===== src/rtl/debounce_pkg.sv =====
// Shared types and default constants for the debounce/synchronizer slice.
package debounce_pkg;

  typedef enum logic [1:0] {
    IDLE_LO = 2'b00,
    CNT_HI  = 2'b01,
    IDLE_HI = 2'b10,
    CNT_LO  = 2'b11
  } db_state_t;

  localparam int DB_SYNC_STAGES_DEF = 2;
  localparam int DB_STABLE_CNT_DEF  = 50000;

endpackage


===== src/rtl/debounce_sync_chain.sv =====
// Parameterized multi-flop synchronizer with asynchronous active-low reset to 0.
// Reusable for any asynchronous input bus; DEPTH must be at least 2.
module sync_chain #(
  parameter int WIDTH = 1,
  parameter int DEPTH = 2
) (
  input  logic             clk,
  input  logic             rst,
  input  logic [WIDTH-1:0] d,
  output logic [WIDTH-1:0] q
);

  logic [DEPTH-1:0][WIDTH-1:0] stage;

  // NOTE: sequential state uses non-blocking assignments so every flop samples pre-edge values.
  always_ff @(posedge clk or negedge rst) begin
    if (!rst) stage <= '0;
    else      stage <= {stage[DEPTH-2:0], d};
  end

  assign q = stage[DEPTH-1];

endmodule


===== src/rtl/debounce_sync.sv =====
// Synchronizes and debounces a raw asynchronous level into a clean registered level.
// Optional rise/fall strobes are built only when DEBOUNCE_EDGE_STROBE_EN is defined.
module debounce_sync
  import debounce_pkg::*;
#(
  parameter int SYNC_STAGES = DB_SYNC_STAGES_DEF,
  parameter int CNT_W       = 16,
  parameter int STABLE_CNT  = DB_STABLE_CNT_DEF
) (
  input  logic clk,
  input  logic rst,
  input  logic din,
  output logic dout,
  output logic busy,
  output logic rise,
  output logic fall
);

  localparam logic [CNT_W-1:0] CNT_LAST = CNT_W'(STABLE_CNT - 1);
  localparam logic [CNT_W-1:0] CNT_ONE  = CNT_W'(1);

  logic             din_s;
  db_state_t        state, state_nxt;
  logic [CNT_W-1:0] cnt, cnt_nxt;

  sync_chain #(
    .WIDTH (1),
    .DEPTH (SYNC_STAGES)
  ) u_sync (
    .clk (clk),
    .rst (rst),
    .d   (din),
    .q   (din_s)
  );

  always_ff @(posedge clk or negedge rst) begin
    if (!rst) begin
      state <= IDLE_LO;
      cnt   <= '0;
    end else begin
      state <= state_nxt;
      cnt   <= cnt_nxt;
    end
  end

  // NOTE: every always_comb output gets a default first, so no path can infer a latch.
  always_comb begin
    state_nxt = state;
    cnt_nxt   = cnt;
    case (state)
      IDLE_LO: if (din_s) begin
        if (STABLE_CNT == 1) state_nxt = IDLE_HI;
        else begin
          state_nxt = CNT_HI;
          cnt_nxt   = CNT_ONE;
        end
      end
      CNT_HI: begin
        if (!din_s) begin
          state_nxt = IDLE_LO;
          cnt_nxt   = '0;
        end else if (cnt == CNT_LAST) begin
          state_nxt = IDLE_HI;
          cnt_nxt   = '0;
        end else cnt_nxt = cnt + CNT_ONE;
      end
      IDLE_HI: if (!din_s) begin
        if (STABLE_CNT == 1) state_nxt = IDLE_LO;
        else begin
          state_nxt = CNT_LO;
          cnt_nxt   = CNT_ONE;
        end
      end
      CNT_LO: begin
        if (din_s) begin
          state_nxt = IDLE_HI;
          cnt_nxt   = '0;
        end else if (cnt == CNT_LAST) begin
          state_nxt = IDLE_LO;
          cnt_nxt   = '0;
        end else cnt_nxt = cnt + CNT_ONE;
      end
      default: begin
        state_nxt = IDLE_LO;
        cnt_nxt   = '0;
      end
    endcase
  end

  // Outputs decode only the state register, so nothing reaches them combinationally from din.
  always_comb begin
    dout = (state == IDLE_HI) || (state == CNT_LO);
    busy = (state == CNT_HI)  || (state == CNT_LO);
  end

`ifdef DEBOUNCE_EDGE_STROBE_EN
  logic dout_q;

  always_ff @(posedge clk or negedge rst) begin
    if (!rst) dout_q <= 1'b0;
    else      dout_q <= dout;
  end

  assign rise = dout & ~dout_q;
  assign fall = ~dout & dout_q;
`else
  assign rise = 1'b0;
  assign fall = 1'b0;
`endif

endmodule


===== config.mk =====
export PLATFORM = ihp-sg13g2
export DESIGN_NAME = debounce_sync
export DESIGN_NICKNAME = d
export VERILOG_FILES = /design/src/rtl/debounce_pkg.sv /design/src/rtl/debounce_sync_chain.sv /design/src/rtl/debounce_sync.sv
export SDC_FILE = /design/constraint.sdc
export NUM_CORES = 1
export LEC_CHECK = 0
export ABC_CLOCK_PERIOD_IN_PS = 1400
export BUFFER_PORTS_ARGS = -buffer_cell sg13g2_buf_2
export CORE_AREA = 25 25 88 91
export CTS_BUF_LIST = sg13g2_buf_8 sg13g2_buf_16
export CTS_CLUSTER_SIZE = 7
export DETAILED_ROUTE_END_ITERATION = 6
export DIE_AREA = 0 0 113 116
export PLACE_DENSITY = 0.78
export SYNTH_ARGS = -nofsm -noshare
export SYNTH_HDL_FRONTEND = slang
export SYNTH_SLANG_ARGS = --single-unit

===== constraint.sdc =====
create_clock -name clk -period 1.4 [get_ports clk]
set_clock_uncertainty 0.15 [all_clocks]
set_input_delay 0.14 -clock clk [delete_from_list [all_inputs] [get_ports clk]]
set_output_delay 0.14 -clock clk [all_outputs]
set_load 0.005 [all_outputs]

==> results of run 1 <==
==> final cells by class <==
cell class	count	area, um2	share of cell area
clock buffers	5	117.9	0.05608
inverters	4	21.77	0.01035
multi-input cells	85	843.7	0.4012
flip-flops and latches	20	979.8	0.4659
tie cells	2	14.52	0.006903
repair buffers	15	125.2	0.05953
==> stage by stage <==
step	setup WS, ps	std cells	utilization	power, mW
floorplan	157.8	116	-	1.153
global placement	150.7	125	0.4910	1.255
detailed placement	111.6	125	0.4910	1.262
CTS	104.4	131	0.5244	1.671
global route	3.265	131	0.5244	1.756
finish	99.32	131	0.5244	1.658
==> power by group <==
part	total (mW)	internal [mW]	switching, mW
Sequential	0.905	0.859	0.0463
Clock	0.403	0.263	0.141
Combinational	0.349	0.131	0.218
Total	1.66	1.25	0.405
==> cell usage after synthesis <==
cell type / n
a22oi_1: 1
buf_1: 4
nor2b_1: 1
nor2b_2: 1
xor2_1: 1
nand4_1: 5
nand3b_1: 3
nor2_2: 1
o21ai_1: 21
nand2_1: 9
dfrbpq_1: 20
or2_1: 1
nand3_1: 7
a21oi_2: 1
nor3_1: 2
inv_1: 4
nand2_2: 1
nor4_2: 2
mux2_1: 1
tielo: 1
buf_2: 1
and4_1: 2
nor4_1: 1
nand2b_1: 1
nor3_2: 1
a21o_1: 2
nor2_1: 7
and2_1: 4
a21oi_1: 9
==> routing by layer <==
metal / wire (um) / GRT usage / vias up
Metal2: 1500 / 0.08404 / 381
Metal1: - / - / 457
Metal3: 1306 / 0.05907 / 13
Metal5: 1 / 0 / -
Metal4: 36 / 0 / 2
==> cells by family after synthesis <==
logic type                after synthesis
buffers and inverters                   9
and+or+nand+nor                        49
muxes                                   1
DFF                                    20
other                                   1
xor gates and xnor gates                1
AOI/OAI and AO/OA                      34
==> sequential cells by signal (all words and copies together), names as in the netlist <==
| signal | flops |
|---|---|
| cnt | 16 |
| state | 2 |
| u_sync.q | 1 |
| u_sync.stage | 1 |
==> repair_timing <==
item / 4_1_cts / 5_1_grt
resized for setup: 0 / 0
endpoints found under the hold margin: 1 / 0
hold buffers: 1 / 0
==> layout by cell type (no fill, tap or decap) <==
cell type / instances
a21o_1: 2
a21oi_1: 9
a21oi_2: 1
a22oi_1: 1
and2_1: 4
and4_1: 2
buf_1: 10
buf_2: 4
buf_8: 5
dfrbpq_1: 20
dlygate4sd3_1: 1
inv_1: 4
mux2_1: 1
nand2_1: 9
nand2_2: 1
nand2b_1: 1
nand3_1: 7
nand3b_1: 3
nand4_1: 5
nor2_1: 7
nor2_2: 1
nor2b_1: 1
nor2b_2: 1
nor3_1: 2
nor3_2: 1
nor4_1: 1
nor4_2: 2
o21ai_1: 21
or2_1: 1
tielo: 2
xor2_1: 1
==> final timing paths <==
path	start	endpoint	slack [ps]	depth (start not counted)
hold reg to reg	u_sync.stage[0]	u_sync.q	50	0
setup reg to reg	cnt[0]	cnt[9]	100	5
max in group asynchronous	rst	cnt[5]	750	2
min in group asynchronous	rst	cnt[9]	70	1
setup / recovery	cnt[0]	cnt[9]	100	5
hold / removal	u_sync.stage[0]	u_sync.q	50	0
==> results.sh, run 1 <==
export IMPL_status="completed"
export IMPL_crit_path_start_kind="flip-flop"
export IMPL_cp_max_fo=7
export IMPL_rows=17
export IMPL_drt_wirelength_per_cell_um=21.72
export IMPL_ant_nets=0
export IMPL_max_stage_delay_ps=240
export IMPL_required_ps=1270
export IMPL_die_h_um=116
export IMPL_numCtsBuffers=5
export IMPL_drt_total_wl_um=2845
export IMPL_cts_sinks=20
export IMPL_dieArea_mm2=0.01311
export IMPL_dpl_cell_area_mm2=0.001969
export IMPL_synth_compound_area_frac=0.1708
export IMPL_worstPathBufferInverterCount=0
export IMPL_clock_latency_ps=140
export IMPL_synth_xor_area_share=0.007678
export IMPL_tns_ps=0
export IMPL_crit_path_end_kind="flip-flop"
export IMPL_drt_iter0_drc=54
export IMPL_synth_cells=115
export IMPL_htree_levels=2
export IMPL_num_vias=853
export IMPL_worst_pin_slew_ps=221.1
export IMPL_synth_avg_cell_area_um2=16.44
export IMPL_cts_setup_buffers=0
export IMPL_via_per_inst=6.511
export IMPL_whs_ps=45.13
export IMPL_path_clk_slew_ps=20
export IMPL_io_buffers=4
export IMPL_start_util=0.4715
export IMPL_max_freq_mhz=768.8
export IMPL_coreArea_mm2=0.004010
export IMPL_antenna_found_initial=0
export IMPL_period_needed_ps=1301
export IMPL_cp_top_family="simple AND/OR/NAND/NOR gates"
export IMPL_crit_arrival_ps=1180
export IMPL_synth_simple_area_share=0.2582
export IMPL_area_growth_syn_to_layout_pct=11.23
export IMPL_cts_root_buf="buf_8"
export IMPL_nWellTaps=0
export IMPL_hold_path_class="reg -> reg"
export IMPL_ys_ff_latch=20
export IMPL_synth_top_area_frac=0.5182
export IMPL_dp_hpwl_um=2149
export IMPL_antenna_cells=0
export IMPL_synth_area_leaders="dfrbpq_1 (52%), o21ai_1 (10%), a21oi_1 (4.3%), nand2_1 (3.5%), nand3_1 (3.4%)"
export IMPL_nNetsFinal=136
export IMPL_drc=0
export IMPL_grt_max_degree=9
export IMPL_ioPinCount=7
export IMPL_power_density_mw_per_mm2=788.5
export IMPL_drv_slew=0
export IMPL_grt_overflow=0
export IMPL_leakage_nw=129.5
export IMPL_firstDrtPassIters=4
export IMPL_synth_comb_area_leader="simple AND/OR/NAND/NOR gates"
export IMPL_max_vdd_ir_drop_mv=10.22
export IMPL_fin_crit_sh=0.9291
export IMPL_crit_path_top_delay_cell="and4_1"
export IMPL_stdcell_area_mm2=0.002103
export IMPL_setup_violations_final=0
export IMPL_max_slew_margin=0.9118
export IMPL_grt_usage=0.03523
export IMPL_crit_path_frequent_cell="a21o_1"
export IMPL_grt_pass1_wl_um=5140
export IMPL_drive_above_1_share=0.1221
export IMPL_cp_cell_sequence="and4_1 -> nand4_1 -> or2_1 -> a21o_1 -> a21o_1"
export IMPL_ys_types=29
export IMPL_grt_pass1_vias=908
export IMPL_synthMuxAreaShare=0.009597
export IMPL_rsz0062_at_grt="no"
export IMPL_hold_viol_final=0
export IMPL_synth_warnings=1
export IMPL_cts_tree="built"
export IMPL_clk_path_buf_depth=2
export IMPL_drv_cap=0
export IMPL_gp_congestion=0.4580
export IMPL_criticalPathCategory="reg -> reg"
export IMPL_fp_dieW_um=113
export IMPL_syn_area_mm2=0.001891
export IMPL_yosysTopAreaCell="dfrbpq_1"
export IMPL_fillers=226
export IMPL_drv_fanout=0
export IMPL_yosysSeqAreaShare=0.5182
(Power assumes the default switching activity.)
==> inputs of run 2 (changes only) <==
- SYNTH_HIERARCHICAL: not set -> 1
==> run 2 against run 1 <==
Net effect: area after synthesis up 0.96%; count of clock-buffer cells in the layout unchanged; routed wire length up 9.6%; largest power group unchanged; critical path depth up 2; register-to-register slack about the same; via count up 8.4%; non-clock buffer count up 9; maximum frequency down 0.26%; combinational power up 19%; core utilization up 2.5 points; sequential cell count unchanged.
==> results.sh, run 2 <==
export IMPL_status="completed"
export IMPL_nWellTaps=0
export IMPL_yosysSeqAreaShare=0.5133
export IMPL_hold_viol_final=0
export IMPL_antenna_found_initial=0
export IMPL_max_slew_margin=0.9048
export IMPL_path_clk_slew_ps=30
export IMPL_drive_above_1_share=0.1379
export IMPL_via_per_inst=6.379
export IMPL_grt_max_degree=9
export IMPL_drt_total_wl_um=3117
export IMPL_yosys_top_cells_count="dfrbpq_1 (20), o21ai_1 (18), nand2_1 (13), nor2_1 (13), a21oi_1 (10)"
export IMPL_drv_slew=0
export IMPL_synth_warnings=4
export IMPL_required_ps=1270
export IMPL_r2r_end="cnt[12]"
export IMPL_min_from="u_sync/stage[0]"
export IMPL_max_freq_mhz=766.8
export IMPL_ioPinCount=7
export IMPL_cts_root_buf="buf_8"
export IMPL_dieArea_mm2=0.01311
export IMPL_criticalPathCategory="reg -> reg"
export IMPL_stdcell_area_mm2=0.002205
export IMPL_drv_fanout=0
export IMPL_hold_path_class="reg -> reg"
export IMPL_coreArea_mm2=0.004010
export IMPL_gp_congestion=0.4531
export IMPL_dp_hpwl_um=2255
export IMPL_netSwitchingPower_mw=0.4158
export IMPL_synth_cells=120
export IMPL_drt_iter0_drc=74
export IMPL_io_buffers=4
export IMPL_hold_depth=0
export IMPL_finalPower_mw=1.709
export IMPL_leakage_nw=123.4
export IMPL_worst_r2r_path_depth=7
export IMPL_reg_largest_list="cnt: 16 flops, state: 2 flops"
export IMPL_yosysTopAreaCell="dfrbpq_1"
export IMPL_nNetsFinal=150
export IMPL_cp_max_fo=5
export IMPL_crit_path_start_kind="flip-flop"
export IMPL_internal_power_mw=1.293
export IMPL_switching_share=0.2433
export IMPL_p_comb_frac=0.243
export IMPL_rr_startpoint="cnt[1]"
export IMPL_fin_crit_sh=0.9315
export IMPL_synth_avg_cell_area_um2=15.91
export IMPL_start_util=0.4760
export IMPL_regMostFlops="cnt"
export IMPL_mostFrequentLayoutCells="dfrbpq_1 (20), o21ai_1 (18), buf_1 (15)"
export IMPL_num_vias=925
export IMPL_antenna_cells=0
export IMPL_ys_ff_latch=20
export IMPL_area_growth_syn_to_layout_pct=15.49
export IMPL_fp_dieW_um=113
export IMPL_power_density_mw_per_mm2=775.1
export IMPL_period_needed_ps=1304
export IMPL_p_seq_frac=0.522
export IMPL_p_clk_frac=0.235
export IMPL_setup_violations_final=0
export IMPL_dpl_cell_area_mm2=0.002007
export IMPL_die_h_um=116
export IMPL_cts_tree="built"
export IMPL_cts_sinks=20
export IMPL_clk_path_buf_depth=2
export IMPL_numCtsBuffers=5
export IMPL_clock_latency_ps=140
export IMPL_synth_area_leaders="dfrbpq_1 (51%), o21ai_1 (8.6%), nand4_1 (5.1%), nand2_1 (4.9%), nor2_1 (4.9%)"
export IMPL_grt_usage=0.03577
export IMPL_syn_area_mm2=0.001909
export IMPL_whs_ps=42.24
export IMPL_tns_ps=0
export IMPL_ys_types=24
export IMPL_max_vdd_ir_drop_mv=4.233
export IMPL_worst_pin_slew_ps=238.8
export IMPL_drt_wirelength_per_cell_um=21.50
export IMPL_drv_cap=0
export IMPL_grt_pass1_vias=870
export IMPL_rows=17
export IMPL_drc=0
export IMPL_whs_endpoint="u_sync/q"
export IMPL_largest_reg_flops=16
export IMPL_synth_main_ff_cell="dfrbpq_1"
export IMPL_grt_overflow=0
export IMPL_firstDrtPassIters=4
export IMPL_reg2reg_setup_slack_ps=100
export IMPL_htree_levels=2
export IMPL_grt_pass1_wl_um=5148
export IMPL_crit_path_end_kind="flip-flop"
export IMPL_ant_nets=0
export IMPL_yosysMostFrequentCell="dfrbpq_1"
export IMPL_synth_top_area_frac=0.5133
export IMPL_crit_arrival_ps=1180
export IMPL_final_common_cell="dfrbpq_1"
==> run 2: cell types whose count changed after synthesis, sizes merged, moves of 3 or more <==
cell / previous run / this run
inv: 4 / 7
nand2: 10 / 14
nor2: 8 / 13
o21ai: 21 / 18
nand3: 7 / 2
nand3b: 3 / 0
nand4: 5 / 9
==> run 2: power groups by stage <==
stage               clock, mW  sequential, mW  combinational [mW]
global route            0.433           0.898               0.473
finish                  0.401           0.892               0.415
detailed placement          0           0.899               0.387
floorplan                   0           0.901               0.242
CTS                     0.410           0.894               0.389
global placement            0           0.898               0.372
==> run 2: metrics by stage <==
step           instances  worst slack, ps  utilization
2_1_floorplan        121            175.3            -
3_3_place_gp         133            90.74       0.5005
3_5_place_dp         133            30.05       0.5005
4_1_cts              139            20.38       0.5339
5_1_grt              145           -15.13       0.5498
6_report             145            95.93       0.5498
==> run 2: cells by family (layout without fill, tap and decap cells) <==
kind of cell / Yosys count / count (layout) / share of synthesized area
flops: 20 / 20 / 0.5133
buf+inv: 12 / 36 / 0.04278
compound gates: 33 / 33 / 0.1663
simple gates: 51 / 51 / 0.2491
other cells: 1 / 2 / 0.003802
mux: 1 / 1 / 0.009506
xor+xnor: 2 / 2 / 0.01521
==> run 2: worst max-delay path by stage <==
| stage | start | endpoint | slack, ps | depth (start not counted) |
|---|---|---|---|---|
| after global placement | cnt[1] | cnt[9] | 90 | 7 |
| after floorplan | cnt[0] | state[1] | 180 | 6 |
| after detailed placement | cnt[2] | cnt[14] | 30 | 7 |
| after global routing | cnt[2] | cnt[15] | -20 | 7 |
| after CTS | cnt[1] | cnt[14] | 20 | 7 |
| final | cnt[1] | cnt[12] | 100 | 7 |
==> run 2: what timing repair did <==
item,CTS,global route
endpoints found under the setup margin,0,8
setup buffers,0,6
resized for setup,0,4
hold buffers,1,0
hold endpoints to repair,1,0
==> run 2: area by class of cell <==
| class | instances | area, um2 |
|---|---|---|
| tie | 2 | 14.52 |
| clock buffer | 5 | 117.9 |
| multi-input combinational | 87 | 851.0 |
| inverter | 7 | 38.10 |
| fill | 227 | 1805 |
| sequential | 20 | 979.8 |
| timing repair buffer | 24 | 203.2 |
==> run 2: worst max-delay path, cell delays in order (launching register included) <==
cell and delay (ps):
dfrbpq_1 200, nand4_1 130, buf_4 120, buf_1 100
nor4_2 220, a21oi_1 110, o21ai_1 90, nand2_1 60
==> run 2: metal layers <==
metal   up-vias  track usage  wire, um
Metal1      486            -         -
Metal2      386      0.09951      1697
Metal3       53      0.04843      1153
Metal4        0    0.0003516       266
Metal5        -            0         0
==> inputs of run 3 (changes only) <==
- CELL_PAD_IN_SITES_DETAIL_PLACEMENT: not set -> 0
- CELL_PAD_IN_SITES_GLOBAL_PLACEMENT: not set -> 2
- CORE_AREA: 25 25 88 91 -> not set
- CORE_MARGIN: not set -> 25
- CORE_UTILIZATION: not set -> 39
- DIE_AREA: 0 0 113 116 -> not set
- PLACE_DENSITY: 0.78 -> 0.89
==> run 3 against run 2 <==
Net effect: global-route usage decreased by 0.10 points; core utilization decreased by 8.8 points; count of clock-buffer cells in the layout stayed put; critical endpoint is now cnt[14]; total power up 0.66%.
==> results.sh, run 3 (synthesized netlist as in run 2, its figures left out) <==
export IMPL_cp_max_fo=8
export IMPL_cts_sinks=20
export IMPL_drv_slew=0
export IMPL_max_freq_mhz=758.0
export IMPL_cts_root_buf="buf_8"
export IMPL_fin_crit_sh=0.9423
export IMPL_setup_violations_final=0
export IMPL_power_density_mw_per_mm2=791.3
export IMPL_final_common_cell="dfrbpq_1"
export IMPL_status="completed"
export IMPL_mostFrequentLayoutCells="dfrbpq_1 (20), o21ai_1 (18), nand2_1 (13), nor2_1 (13), buf_1 (12)"
export IMPL_firstDrtPassIters=6
export IMPL_path_clk_slew_ps=30
export IMPL_drt_iter0_drc=41
export IMPL_regMostFlops="cnt"
export IMPL_antenna_cells=0
export IMPL_dpl_cell_count=134
export IMPL_stdcell_area_mm2=0.002174
export IMPL_num_vias=917
export IMPL_wl_metal2_um=1677
export IMPL_tns_ps=0
export IMPL_rsz0062_at_grt="no"
export IMPL_grt_pass1_vias=887
export IMPL_period_needed_ps=1319
export IMPL_dp_hpwl_um=2414
export IMPL_criticalPathCategory="reg -> reg"
export IMPL_leakage_nw=166.4
export IMPL_crit_path_start_kind="flip-flop"
export IMPL_max_vdd_ir_drop_mv=5.758
export IMPL_coreArea_mm2=0.004703
export IMPL_grt_max_degree=9
export IMPL_reg_largest_list="cnt: 16 flops, state: 2 flops"
export IMPL_multi_input_area_um2=841.9
export IMPL_hold_viol_final=0
export IMPL_largest_reg_flops=16
export IMPL_drv_cap=0
export IMPL_crit_arrival_ps=1190
export IMPL_grt_overflow=0
export IMPL_gp_congestion=0.4575
export IMPL_area_growth_syn_to_layout_pct=13.88
export IMPL_grt_usage=0.03476
export IMPL_numCtsBuffers=5
export IMPL_fillers=284
export IMPL_die_h_um=120.0
export IMPL_nNetsFinal=146
export IMPL_dieArea_mm2=0.01439
export IMPL_final_cells=141
export IMPL_metal3_usage=0.05551
export IMPL_start_util=0.4059
export IMPL_hold_path_class="reg -> reg"
export IMPL_io_buffers=4
export IMPL_route_metal4_wl_um=132
export IMPL_dpl_cell_area_mm2=0.002027
export IMPL_grt_pass1_wl_um=5385
export IMPL_finalPower_mw=1.720
export IMPL_busiest_layer="Metal2"
export IMPL_antenna_found_initial=0
export IMPL_drv_fanout=0
export IMPL_drc=0
export IMPL_ioPinCount=7
export IMPL_use_metal4=0
export IMPL_area_sequential_um2=979.8
export IMPL_crit_path_end_kind="flip-flop"
export IMPL_cts_tree="built"
export IMPL_use_metal2=0.08726
export IMPL_clock_latency_ps=140
export IMPL_drt_total_wl_um=3275
export IMPL_via_per_inst=6.504
export IMPL_whs_ps=48.08
export IMPL_fp_dieW_um=120.0
export IMPL_worst_pin_slew_ps=223.4
export IMPL_htree_levels=2
export IMPL_rows=18
export IMPL_drive_above_1_share=0.1348
export IMPL_nWellTaps=0
export IMPL_drt_wirelength_per_cell_um=23.23
export IMPL_wl_metal3_um=1465
export IMPL_required_ps=1270
export IMPL_ant_nets=0
export IMPL_max_slew_margin=0.9109
export IMPL_clk_path_buf_depth=2
[run 3: final timing paths]
check | to | cells after the start | slack, ps | from
hold reg to reg | u_sync/q | 0 | 50 | u_sync/stage[0]
setup reg to reg | cnt[14] | 7 | 80 | cnt[2]
hold / removal | u_sync/q | 0 | 50 | u_sync/stage[0]
min in group asynchronous | cnt[7] | 1 | 70 | rst
setup / recovery | cnt[14] | 7 | 80 | cnt[2]
max in group asynchronous | cnt[13] | 2 | 740 | rst
[run 3: stage by stage]
| step | worst slack, ps | utilization |
|---|---|---|
| final | 80.79 | 0.4622 |
| after detailed placement | 35.96 | 0.4309 |
| after global placement | 90.37 | 0.4309 |
| after floorplan | 175.3 | - |
| after global routing | 0.05862 | 0.4622 |
| after CTS | 30.70 | 0.4595 |
[run 3: cell type report]
cell class,count,share of cell area
timing repair buffer,20,0.08347
multi-input combinational,87,0.3873
clock buffer,5,0.05426
sequential,20,0.4508
tie,2,0.006678
inverter,7,0.01753
[run 3: worst max-delay path: stages (launching register included)]
cell and delay, ps:
dfrbpq_1 210, nand4_1 150, buf_2 160, nor4_1 170, buf_2 140, nand2_1 60, a21oi_1 90, o21ai_1 70
[run 3: timing repair]
| action | 4_1_cts | 5_1_grt |
|---|---|---|
| endpoints found under the hold margin | 1 | 0 |
| hold buffers | 1 | 0 |
| setup buffers | 0 | 1 |
| resized for setup | 0 | 3 |
| endpoints found under the setup margin | 0 | 6 |
[run 3: power breakdown]
group	internal [mW]	switching, mW
registers	0.859	0.0329
logic	0.171	0.248
clock network	0.263	0.146
total	1.29	0.427
[run 3: metal layers]
layer	up-vias	part of all wire
Metal5	-	0
Metal4	0	0.040
Metal3	31	0.45
Metal2	408	0.51
Metal1	478	-
